<file path="src/rtl/mem_bus_arbiter.sv">
// mem_bus_arbiter: two-port (fetch/data) round-robin bus master arbiter.
// Optional timeout/abort: define MEM_BUS_ARBITER_TIMEOUT_EN.
module mem_bus_arbiter #(
  parameter int TIMEOUT_CYCLES = 64
) (
  input  logic        clk,
  input  logic        reset,
  input  logic        clk_enable,
  input  logic        if_req,
  input  logic [31:0] if_addr,
  output logic [31:0] if_rdata,
  output logic        if_done,
  input  logic        d_read,
  input  logic        d_write,
  input  logic [31:0] d_addr,
  input  logic [31:0] d_wdata,
  input  logic [3:0]  d_byteenable,
  output logic [31:0] d_rdata,
  output logic        d_done,
  output logic [31:0] address,
  output logic        read,
  output logic        write,
  output logic [31:0] writedata,
  output logic [3:0]  byteenable,
  input  logic [31:0] readdata,
  input  logic        waitrequest,
  output logic        stall,
  output logic        bus_error
);

  typedef enum logic [1:0] {
    S_IDLE,
    S_FETCH,
    S_DATA
`ifdef MEM_BUS_ARBITER_TIMEOUT_EN
    , S_ERROR
`endif
  } state_t;

  state_t      r_state;
  state_t      w_next;
  logic        r_last_d;
  logic        r_is_wr;
  logic [31:0] r_address;
  logic [31:0] r_writedata;
  logic [3:0]  r_byteenable;
  logic [31:0] r_if_rdata;
  logic [31:0] r_d_rdata;
  logic        r_if_done;
  logic        r_d_done;
  logic        w_f_elig;
  logic        w_d_elig;
  logic        w_grant_f;
  logic        w_grant_d;
  logic        w_cpl;
  logic        w_busy;

  // A requester whose done is high this cycle is not eligible again.
  assign w_f_elig = if_req & ~r_if_done;
  assign w_d_elig = (d_read | d_write) & ~r_d_done;
  assign w_busy   = (r_state == S_FETCH) | (r_state == S_DATA);

`ifdef MEM_BUS_ARBITER_TIMEOUT_EN
  logic [7:0] r_cnt;
  logic [8:0] w_cnt_inc;
  logic       w_hit;
  logic       w_timeout;
  logic       r_bus_error;

  assign w_cnt_inc = {1'b0, r_cnt} + 9'd1;
  assign w_hit     = w_cnt_inc >= 9'(TIMEOUT_CYCLES);
`else
  logic w_unused_to;
  assign w_unused_to = |32'(TIMEOUT_CYCLES);
`endif

  // Next-state: grant in IDLE, complete or abort while busy.
  always_comb begin
    w_next    = r_state;
    w_grant_f = 1'b0;
    w_grant_d = 1'b0;
    w_cpl     = 1'b0;
`ifdef MEM_BUS_ARBITER_TIMEOUT_EN
    w_timeout = 1'b0;
`endif
    unique case (r_state)
      S_IDLE: begin
        if (w_f_elig && (!w_d_elig || r_last_d)) begin
          w_next    = S_FETCH;
          w_grant_f = 1'b1;
        end else if (w_d_elig) begin
          w_next    = S_DATA;
          w_grant_d = 1'b1;
        end
      end
      S_FETCH, S_DATA: begin
        if (!waitrequest) begin
          w_cpl  = 1'b1;
          w_next = S_IDLE;
        end
`ifdef MEM_BUS_ARBITER_TIMEOUT_EN
        else if (w_hit) begin
          w_timeout = 1'b1;
          w_next    = S_ERROR;
        end
`endif
      end
`ifdef MEM_BUS_ARBITER_TIMEOUT_EN
      S_ERROR: w_next = S_ERROR;
`endif
      default: w_next = S_IDLE;
    endcase
  end

  // State register, done pulses and grant history.
  always_ff @(posedge clk or negedge reset) begin
    if (!reset) begin
      r_state   <= S_IDLE;
      r_if_done <= 1'b0;
      r_d_done  <= 1'b0;
      r_last_d  <= 1'b1;
    end else if (clk_enable) begin
      r_state   <= w_next;
      r_if_done <= w_cpl & (r_state == S_FETCH);
      r_d_done  <= w_cpl & (r_state == S_DATA);
      if (w_grant_f) r_last_d <= 1'b0;
      if (w_grant_d) r_last_d <= 1'b1;
    end
  end

  // Latch the granted request so bus outputs stay stable.
  always_ff @(posedge clk or negedge reset) begin
    if (!reset) begin
      r_address    <= '0;
      r_byteenable <= '0;
      r_writedata  <= '0;
      r_is_wr      <= 1'b0;
    end else if (clk_enable) begin
      if (w_grant_f) begin
        r_address    <= if_addr;
        r_byteenable <= 4'hF;
        r_is_wr      <= 1'b0;
      end
      if (w_grant_d) begin
        r_address    <= d_addr;
        r_byteenable <= d_byteenable;
        r_is_wr      <= d_write;
        if (d_write) r_writedata <= d_wdata;
      end
    end
  end

  // Capture read data on read completion only.
  always_ff @(posedge clk or negedge reset) begin
    if (!reset) begin
      r_if_rdata <= '0;
      r_d_rdata  <= '0;
    end else if (clk_enable && w_cpl) begin
      if (r_state == S_FETCH) r_if_rdata <= readdata;
      if (r_state == S_DATA && !r_is_wr) r_d_rdata <= readdata;
    end
  end

`ifdef MEM_BUS_ARBITER_TIMEOUT_EN
  // Wait-cycle counter and sticky error flag.
  always_ff @(posedge clk or negedge reset) begin
    if (!reset) begin
      r_cnt       <= '0;
      r_bus_error <= 1'b0;
    end else if (clk_enable) begin
      if (w_grant_f || w_grant_d) r_cnt <= '0;
      else if (w_busy && waitrequest) r_cnt <= w_cnt_inc[7:0];
      if (w_timeout) r_bus_error <= 1'b1;
    end
  end
  assign bus_error = r_bus_error;
`else
  assign bus_error = 1'b0;
`endif

  assign read  = (r_state == S_FETCH)
               | ((r_state == S_DATA) & ~r_is_wr);
  assign write = (r_state == S_DATA) & r_is_wr;
  assign stall = reset & (w_busy | ~(r_state == S_IDLE)
               | w_f_elig | w_d_elig);

  assign address    = r_address;
  assign writedata  = r_writedata;
  assign byteenable = r_byteenable;
  assign if_rdata   = r_if_rdata;
  assign d_rdata    = r_d_rdata;
  assign if_done    = r_if_done;
  assign d_done     = r_d_done;

endmodule

</file>
<file path="config.mk">
export PLATFORM = asap7
export DESIGN_NAME = mem_bus_arbiter
export DESIGN_NICKNAME = d
export VERILOG_FILES = /design/src/rtl/mem_bus_arbiter.sv
export SDC_FILE = /design/constraint.sdc
export NUM_CORES = 1
export LEC_CHECK = 0
export ABC_AREA = 1
export ABC_CLOCK_PERIOD_IN_PS = 371
export BUFFER_PORTS_ARGS = -buffer_cell BUFx3_ASAP7_75t_R
export CORE_MARGIN = 1
export CORE_UTILIZATION = 23
export CORNER = WC
export CTS_BUF_LIST = BUFx4_ASAP7_75t_R BUFx8_ASAP7_75t_R
export DETAILED_ROUTE_END_ITERATION = 10
export PLACE_DENSITY = 0.48
export SLEW_MARGIN = 20
export SYNTH_ARGS = -nofsm -noshare
export SYNTH_HDL_FRONTEND = slang
export SYNTH_SLANG_ARGS = --single-unit
</file>
<file path="constraint.sdc">
# times in ps, capacitances in fF
create_clock -name clk -period 371 [get_ports clk]
set_input_delay 37.1 -clock clk [delete_from_list [all_inputs] [get_ports clk]]
set_output_delay 37.1 -clock clk [all_outputs]
set_load 0.5 [all_outputs]
</file>
==> flow_summary_export.csv, run 1 <==
group,metric,value,unit
outcome,status,"finished with violations",
outcome,failed_checks,"negative setup slack",
clocking,cts_buffer_depth,2,
drt,ant_nets,0,
yosys,synth_warnings,1,
pwr,p_comb_share,51.6,%
layout,fillers,2209,
pwr,switching_share,35.1,%
drt,post_drt_wl_per_cell,1.82,microns
drt,num_vias,8795,
sta,fin_crit_sh,107,%
die,die_h,23.3,microns
sta,finClkSkew,6.45,ps
pwr,internal_power,1.32,mW
die,design.die.area,545,sq um
die,ioPinCount,277,
sta,tns,-1476,ps
sta,slew_headroom,34.4,%
layout,antenna_cells,0,
clocking,cts_made_buffers,17,
worst_hold_path,min-delay-path-class,"in2reg",
drt,drc,0,
drt,wl,2930,microns
pwr,pwr_density_cell,12300,nW/um^2
yosys,yosysUniqueCellTypes,24,
clocking,clk_pin_slew,25,ps
layout,drive_above_1_share,44.6,%
sta,slew_violations,0,
worst_hold_path,hp-start,"d_write",
yosys,synth_top_area_share,50.0,%
pwr,leakagePower,1780,nW
die,std_cell_rows,78,
pwr,worst_ir_drop_vdd,0.00472,V
critical_path,cp.required,433,ps
layout,nets,1582,
flow_run,drv_cap,0,
sta,worst-slew-pin-transition,210,ps
critical_path,startpoint_type,"flop",
yosys,seq_area_frac_synth,50.0,%
yosys,yosysTopAreaCell,"DFFASRHQNx1",
yosys,synth.area.top_cells,"DFFASRHQNx1, OAI21x1, INVx1",
yosys,avgSynthCellArea,0.140,sq um
sta,grt_setup_unrepaired,"true",
grt,grt_first_pass_wirelength,4520,microns
sta,setup_viol_count_final,100,
layout,area_growth,58.3,%
clocking,htree_num_levels,4,
clocking,cts_tree,"built",
pwr,seq_power_share,33.7,%
yosys,postSynthRegisterBits,138,
drt,drt_first_pass_iters,3,
grt,gr-total-overflow,0,
grt,grt_pass1_vias,8651,
sta,hold_viol,0,
place,port-buffer-count,275,
die,die_w,23.3,microns
die,start_util,23.4,%
critical_path,crit_start,"r_state[0]",
grt,grt_usage,6.63,%
sta,period_minus_slack,396,ps
critical_path,crit_slowest_cell,"DFFASRHQNx1",
critical_path,reg2reg_from,"r_state[0]",
critical_path,crit_chain,"BUFx3, INVx3, OR3x1, BUFx2, NOR2x2, BUFx6f, BUFx12f, AO21x1",
drt,vias_per_cell,5.46,
drt,dr.first_iter.drc_count,155,
die,core_area,448,sq um
pwr,p_switching,0.713,mW
yosys,synth_cells,748,
clocking,insertion_delay,93,ps
place,hpwl,2130,microns
sta,fin_ws,-25.0,ps
critical_path,cp_data_arrival_time,458,ps
pwr,power,2.03,mW
critical_path,slowest_delay,90,ps
sta,fmax,2530,MHz
critical_path,cp-end-kind,"flop",
critical_path,critical_path.max_fanout,14,
layout,final_core_utilization,37.0,%
clocking,cts-root-buf,"BUFx8",
pwr,p_clk_share,14.7,%
clocking,clock-sinks,138,
yosys,netlist_area,105,sq um
place,gp_congestion,0.541,
grt,grt_max_degree,39,
critical_path,worstSetupPathType,"reg2reg",
[sequential cells by signal, summed over array words and instances, names as in the netlist]
| signal | count |
|---|---|
| if_done | 1 |
| r_last_d | 1 |
| r_state | 2 |
| d_rdata | 32 |
| d_done | 1 |
| byteenable | 4 |
| address | 32 |
| if_rdata | 32 |
| writedata | 32 |
| r_is_wr | 1 |
[logic make-up after synthesis]
| family | synth area share, % |
|---|---|
| and+or+nand+nor | 11.1 |
| DFF | 50.0 |
| buffers and inverters | 14.0 |
| AOI/OAI and AO/OA | 24.9 |
| other | 0.0835 |
[per-layer routing]
metal | part of all wire [%] | routed length, microns | up-vias | global-route usage (%)
M7 | 0 | 0 | - | 0
M6 | 0 | 0 | 0 | 0
M5 | 4.1 | 120 | 0 | 2.16
M4 | 13 | 375 | 114 | 3.90
M3 | 43 | 1270 | 486 | 11.9
M2 | 40 | 1160 | 4694 | 15.0
M1 | - | - | 3501 | -
[power groups by stage]
stage / combinational, mW / sequential, mW / clock (mW)
finish: 1.05 / 0.685 / 0.300
global route: 1.12 / 0.696 / 0.323
CTS: 1.03 / 0.685 / 0.309
global placement: 0.972 / 0.691 / 0
detailed placement: 0.974 / 0.693 / 0
floorplan: 0.607 / 0.684 / 0
[worst max-delay path: cells and delay by family, from the launching register on]
kind / cells / cell delay, ps
buf+inv: 5 / 158
flops: 1 / 90
compound gates: 1 / 32
simple gates: 2 / 77
[per-stage QoR]
stage / cells / hold slack (ps) / setup WS, ps / area, sq um
CTS: 1595 / 0.117 / -28.8 / 162
global placement: 1322 / 48.6 / -6.17 / 139
global route: 1612 / 8.12 / -39.9 / 166
detailed placement: 1322 / 48.8 / -10.3 / 139
floorplan: 885 / -5.74 / -14.1 / 111
finish: 1612 / 10.1 / -25.0 / 166
[cell usage in the layout, fill, tap and decap left out, types with 18 or more instances in the layout]
cell type,instances
BUFx8,21
NOR2x1,66
NAND2x2,24
AO21x1,67
TIEHIx1,138
BUFx3,287
NAND2x1,18
OAI21x1,101
BUFx2,252
BUFx6f,22
AOI21x1,65
DFFASRHQNx1,138
INVx1,205
[final timing paths]
check,endpoint,slack [ps],cells after the start
setup / recovery,d_rdata[9],-25,8
hold / removal,writedata[17],10,4
setup reg to reg,d_rdata[9],-25,8
hold reg to reg,byteenable[2],88,1
max in group asynchronous,d_rdata[2],216,6
min in group asynchronous,if_rdata[26],23,4
[cell usage after synthesis, drive strengths merged]
master / instances
INV: 212
DFFASRHQN: 138
AO32: 1
OR3: 2
NOR2: 69
AND4: 1
AND2: 2
OAI21: 101
AOI211: 1
AO21: 67
NAND2: 42
BUF: 41
TIEHI: 1
AOI22: 4
AOI21: 65
TIELO: 1
[repair_timing]
action                                  4_1_cts  5_1_grt
setup buffers                                 5        8
gates resized for setup                      22       38
pin swaps                                     5        2
endpoints found under the hold margin       167       10
gates cloned                                  1        5
hold buffers                                235        2
endpoints found under the setup margin       82      102
[layout make-up]
cell class                      instances  area [sq um]  area share, %
Clock inverter                         10         0.802          0.484
Sequential cell                       138          52.3           31.6
Multi-Input combinational cell        355          38.0           22.9
Timing Repair Buffer                  580          50.9           30.7
Inverter                              212          9.42           5.68
Tie cell                              139          6.08           3.67
Tap cell                              156          4.55           2.74
Clock buffer                           22          3.78           2.28
Power figures use the tool's default switching activity.
==> run 2, diff against run 1 <==
--- a/config.mk
+++ b/config.mk
@@ -7,7 +7,7 @@
 export LEC_CHECK = 0
 export ABC_AREA = 1
 export ABC_CLOCK_PERIOD_IN_PS = 371
-export BUFFER_PORTS_ARGS = -buffer_cell BUFx3_ASAP7_75t_R
+export BUFFER_PORTS_ARGS = -buffer_cell BUFx2_ASAP7_75t_R
 export CORE_MARGIN = 1
 export CORE_UTILIZATION = 23
 export CORNER = WC
==> run 2 against run 1 <==
  * The run still ends with negative setup slack unresolved
  * Combinational power fell by 8%
  * Critical path depth fell by 3
  * Non-clock buffer count fell by 7
  * Clock skew rose by 0.27 ps
  * Sequential power barely moved
  * Sequential share of layout area rose by 0.94 points
  * Die area did not move
  * Design area fell by 2.9%
  * Via count fell by 0.85%
  * Setup slack got worse by 7.5 ps
  * Cell count fell by 0.43%
  * Hold slack got worse by 4.5 ps
  * Highest routed layer unchanged
==> flow_summary_export.csv, run 2 (synthesis results as in run 1) <==
group,metric,value,unit
critical_path,cp-end-kind,"output port",
pwr,worst_ir_drop_vdd,0.00418,V
drt,vias_per_cell,5.43,
place,postPlaceCellArea,135,sq um
drt,wl,2860,microns
layout,antenna_cells,0,
die,design.die.area,545,sq um
pwr,pwr_density_cell,12100,nW/um^2
drt,ant_nets,0,
place,place_inst,1323,
sta,hold_viol,0,
place,port-buffer-count,275,
critical_path,reg2reg_from,"d_done",
grt,grt_first_pass_wirelength,4420,microns
pwr,switching_share,35.8,%
critical_path,critical_path.max_fanout,3,
sta,worst-slew-pin-transition,193,ps
layout,area_growth,53.7,%
critical_path,r2r_slack,-32,ps
drt,drc,0,
grt,gr-total-overflow,0,
layout,fillers,2162,
critical_path,cp_data_arrival_time,366,ps
clocking,cts-root-buf,"BUFx8",
place,hpwl,2090,microns
clocking,cts_tree,"built",
pwr,power,1.95,mW
die,die_h,23.3,microns
die,die_w,23.3,microns
layout,layout_common_cells,"BUFx2, INVx1, DFFASRHQNx1, TIEHIx1, OAI21x1",
drt,num_vias,8720,
critical_path,worstSetupPathType,"reg2out",
grt,grt_usage,6.49,%
sta,fin_crit_sh,109,%
layout,layout.cells.non_filler,1605,
pwr,internal_power,1.25,mW
critical_path,r2r_end,"address[14]",
clocking,htree_num_levels,4,
critical_path,rr_worst_depth,8,
die,std_cell_rows,78,
pwr,p_comb_share,49.8,%
clocking,clk_pin_slew,24,ps
sta,tns,-2261,ps
outcome,status,"finished with violations",
die,core_area,448,sq um
pwr,p_switching,0.699,mW
place,gp_congestion,0.537,
clocking,insertion_delay,93,ps
sta,fin_ws,-32.5,ps
grt,grt_pass1_vias,8460,
sta,fmax,2480,MHz
clocking,cts_buffer_depth,2,
drt,dr.first_iter.drc_count,177,
worst_hold_path,min-delay-path-class,"in2reg",
worst_hold_path,hold_path_depth,4,
grt,grt_max_degree,49,
clocking,cts_made_buffers,17,
sta,slew_headroom,39.6,%
sta,slew_violations,0,
layout,finalInstanceArea,161,sq um
sta,finClkSkew,6.71,ps
critical_path,cp.required,334,ps
die,start_util,23.4,%
flow_run,drv_cap,0,
layout,nets,1575,
place,dp_slack,-19.4,ps
sta,grt_setup_unrepaired,"true",
die,ioPinCount,277,
drt,post_drt_wl_per_cell,1.78,microns
clocking,clock-sinks,138,
worst_hold_path,holdPathEnd,"address[28]",
outcome,failed_checks,"negative setup slack",
sta,setup_viol_count_final,94,
pwr,seq_power_share,35.1,%
worst_hold_path,hp-start,"if_addr[28]",
critical_path,startpoint_type,"flop",
layout,drive_above_1_share,44.6,%
layout,final_common_cell,"BUFx2",
pwr,p_clk_share,15.1,%
pwr,leakagePower,1620,nW
drt,drt_first_pass_iters,3,
sta,period_minus_slack,403,ps
run 2: changes by cell type in the layout (fill, tap and decap cells not counted), sizes merged:
cell  change
INV       -3
BUF       -4
run 2: worst max-delay path by stage:
stage | start | to | slack, ps | depth (start not counted)
floorplan | r_state[0] | address[14] | -14 | 7
global placement | d_done | address[25] | -22 | 6
detailed placement | d_done | address[29] | -19 | 6
CTS | d_done | stall | -42 | 5
global route | d_done | stall | -52 | 5
finish | d_done | stall | -32 | 5
run 2: through the flow:
step,hold WS [ps],util (%)
global route,0.00158,35.9
floorplan,-5.74,-
global placement,41.6,30.2
finish,5.59,35.9
CTS,0.0406,35.3
detailed placement,42.3,30.2
run 2: timing repair:
item | in CTS | in global routing
hold endpoints to repair | 159 | 6
setup endpoints to repair | 68 | 106
resized for setup | 25 | 37
cloned | 1 | 4
setup buffers | 7 | 6
hold buffers | 228 | 4
pin swaps | 3 | 15
run 2: power by group through the flow:
stage / registers, mW / logic (mW) / clock network, mW
floorplan: 0.684 / 0.607 / 0
global placement: 0.692 / 0.899 / 0
detailed placement: 0.692 / 0.902 / 0
CTS: 0.685 / 0.965 / 0.304
global route: 0.696 / 1.04 / 0.316
finish: 0.686 / 0.971 / 0.295
run 2: layout make-up:
| type | count | area [sq um] | share of cell area, % |
|---|---|---|---|
| clock buffers | 25 | 4.01 | 2.49 |
| clock inverters | 7 | 0.496 | 0.308 |
| inverters | 212 | 9.42 | 5.85 |
| multi-input cells | 355 | 38.2 | 23.7 |
| flip-flops and latches | 138 | 52.3 | 32.5 |
| well taps | 156 | 4.55 | 2.83 |
| tie cells | 139 | 6.08 | 3.78 |
| repair buffers | 573 | 45.9 | 28.5 |
run 2: worst max-delay path, stage by stage, from the launching register on:
cell and delay, ps:
DFFASRHQNx1 111, OAI21x1 25, BUFx3 33, AND4x2 56
NOR2x1 19, BUFx3 29
run 2: layer usage:
layer	wire length, microns	GRT usage (%)	share of wire (%)	vias up
M1	-	-	-	3487
M2	1130	14.6	40	4606
M3	1210	11.3	42	510
M4	403	4.25	14	117
M5	117	2.22	4.1	0
M6	0	0	0	0
M7	0	0	0	-
==> run 3, diff against run 2 <==
--- a/config.mk
+++ b/config.mk
@@ -14,6 +14,7 @@
 export CTS_BUF_LIST = BUFx4_ASAP7_75t_R BUFx8_ASAP7_75t_R
 export DETAILED_ROUTE_END_ITERATION = 10
 export PLACE_DENSITY = 0.48
+export RECOVER_POWER = 100
 export SLEW_MARGIN = 20
 export SYNTH_ARGS = -nofsm -noshare
 export SYNTH_HDL_FRONTEND = slang
==> run 3 against run 2 <==
  * Wire length unchanged
  * Hold slack stayed put
  * Global-route usage unchanged
  * The run ends with max-slew violations, negative setup slack unresolved
  * Critical path depth stayed put
  * Cell count unchanged
  * Utilization hardly changed
  * Largest cell class unchanged
  * Combinational power hardly changed
  * Fmax barely moved
  * Register-to-register slack about the same
  * Die area is the same
  * Sequential power barely moved
==> flow_summary_export.csv, run 3 (synthesis results as in run 1) <==
group,metric,value,unit
outcome,status,"finished with violations",
outcome,failed_checks,"max-slew violations, negative setup slack",
sta,fmax,2480,MHz
grt,gr-total-overflow,0,
die,die_w,23.3,microns
place,place_inst,1323,
sta,hold_viol,0,
critical_path,cp.required,334,ps
clocking,cts_tree,"built",
critical_path,crit_slowest_cell,"DFFASRHQNx1",
grt,grt_usage,6.49,%
drt,ant_nets,0,
drt,drt_first_pass_iters,3,
die,design.die.area,545,sq um
place,hpwl,2090,microns
critical_path,timing.critical_path.buf_inv,2,
layout,final_common_cell,"BUFx2",
drt,num_vias,8720,
sta,grt_setup_unrepaired,"true",
drt,dr.first_iter.drc_count,177,
layout,layout.cells.non_filler,1605,
sta,fin_crit_sh,109,%
place,dp_slack,-19.4,ps
die,ioPinCount,277,
pwr,power,1.95,mW
place,port-buffer-count,275,
drt,post_drt_wl_per_cell,1.78,microns
layout,antenna_cells,0,
layout,drive_above_1_share,44.6,%
sta,worst-slew-pin-transition,336,ps
layout,layout_common_cells,"BUFx2, INVx1, DFFASRHQNx1, TIEHIx1, OAI21x1",
clocking,cts_buffer_depth,2,
clocking,clock-sinks,138,
sta,timing.hold.ws,5.59,ps
place,postPlaceCellArea,135,sq um
sta,fin_ws,-32.5,ps
clocking,cts-root-buf,"BUFx8",
die,core_area,448,sq um
drt,wl,2860,microns
clocking,cts_made_buffers,17,
clocking,clk_pin_slew,24,ps
sta,slew_headroom,-4.94,%
die,die_h,23.3,microns
grt,grt_pass1_vias,8460,
layout,final_core_utilization,35.9,%
sta,period_minus_slack,403,ps
layout,multi_input_area,38.2,sq um
clocking,insertion_delay,93,ps
clocking,htree_num_levels,4,
flow_run,drv_cap,0,
layout,regArea,52.3,sq um
critical_path,worstSetupPathType,"reg2out",
critical_path,cpLargestDelayFamily,"flip-flops",
critical_path,cp-end-kind,"output port",
worst_hold_path,min-delay-path-class,"in2reg",
drt,wl_m3,1210,microns
place,gp_congestion,0.537,
drt,wl_m2,1130,microns
drt,drc,0,
pwr,pwr_density_cell,12100,nW/um^2
layout,nets,1575,
critical_path,cp_data_arrival_time,366,ps
critical_path,startpoint_type,"flop",
critical_path,critPathMostFrequentCell,"BUFx3",
layout,finalInstanceArea,161,sq um
layout,fillers,2164,
critical_path,crit_chain,"OAI21x1, BUFx3, AND4x2, NOR2x1, BUFx3",
sta,slew_violations,49,
sta,tns,-2399,ps
drt,wl_m4,403,microns
drt,vias_per_cell,5.43,
grt,grt_max_degree,49,
die,start_util,23.4,%
grt,grt_first_pass_wirelength,4420,microns
critical_path,slowest_delay,111,ps
layout,area_growth,53.6,%
sta,setup_viol_count_final,99,
sta,finClkSkew,6.71,ps
die,std_cell_rows,78,
critical_path,critical_path.max_fanout,3,
pwr,leakagePower,1610,nW
pwr,worst_ir_drop_vdd,0.00418,V
## run 3: worst reg2reg max path, stage by stage (launching register included)
cell and delay (ps):
DFFASRHQNx1 87, BUFx2 42, INVx3 15, OR3x1 51
BUFx3 33, NOR2x2 36, BUFx6f 48, BUFx12f 32
NOR2x1 16, AO21x1 36
## run 3: layer usage
| layer | global-route usage [%] | share of wire, % | vias up |
|---|---|---|---|
| M1 | - | - | 3487 |
| M2 | 14.6 | 40 | 4606 |
| M3 | 11.3 | 42 | 510 |
| M4 | 4.25 | 14 | 117 |
| M5 | 2.22 | 4.1 | 0 |
| M6 | 0 | 0 | 0 |
| M7 | 0 | 0 | - |
## run 3: worst paths after layout
check	slack, ps	cells after the start	endpoint	from
max	-32	5	stall	d_done
max reg2reg	-32	9	d_rdata[18]	r_state[0]
min	6	4	address[28]	if_addr[28]
min reg2reg	89	1	byteenable[2]	byteenable[2]
min in group asynchronous	27	3	address[28]	reset
max in group asynchronous	223	3	writedata[19]	reset
## run 3: area by class of cell
cell class	instances	share of cell area (%)
multi-input cells	355	23.8
clock inverters	7	0.308
clock buffers	25	2.49
inverters	212	5.86
flip-flops and latches	138	32.5
tie cells	139	3.78
repair buffers	573	28.4
well taps	156	2.83
## run 3: power by group
group | switching [mW] | leakage (nW) | total, mW | internal, mW
sequential | 0.0871 | 337 | 0.686 | 0.598
combinational | 0.483 | 1200 | 0.970 | 0.486
clock | 0.129 | 81.3 | 0.295 | 0.166
## run 3: timing repair
item | 4_1_cts | 5_1_grt
setup buffers | 7 | 6
hold buffers | 228 | 4
setup endpoints to repair | 68 | 106
cloned | 1 | 4
resized for setup | 25 | 37
hold endpoints to repair | 159 | 6
pin swaps | 3 | 15
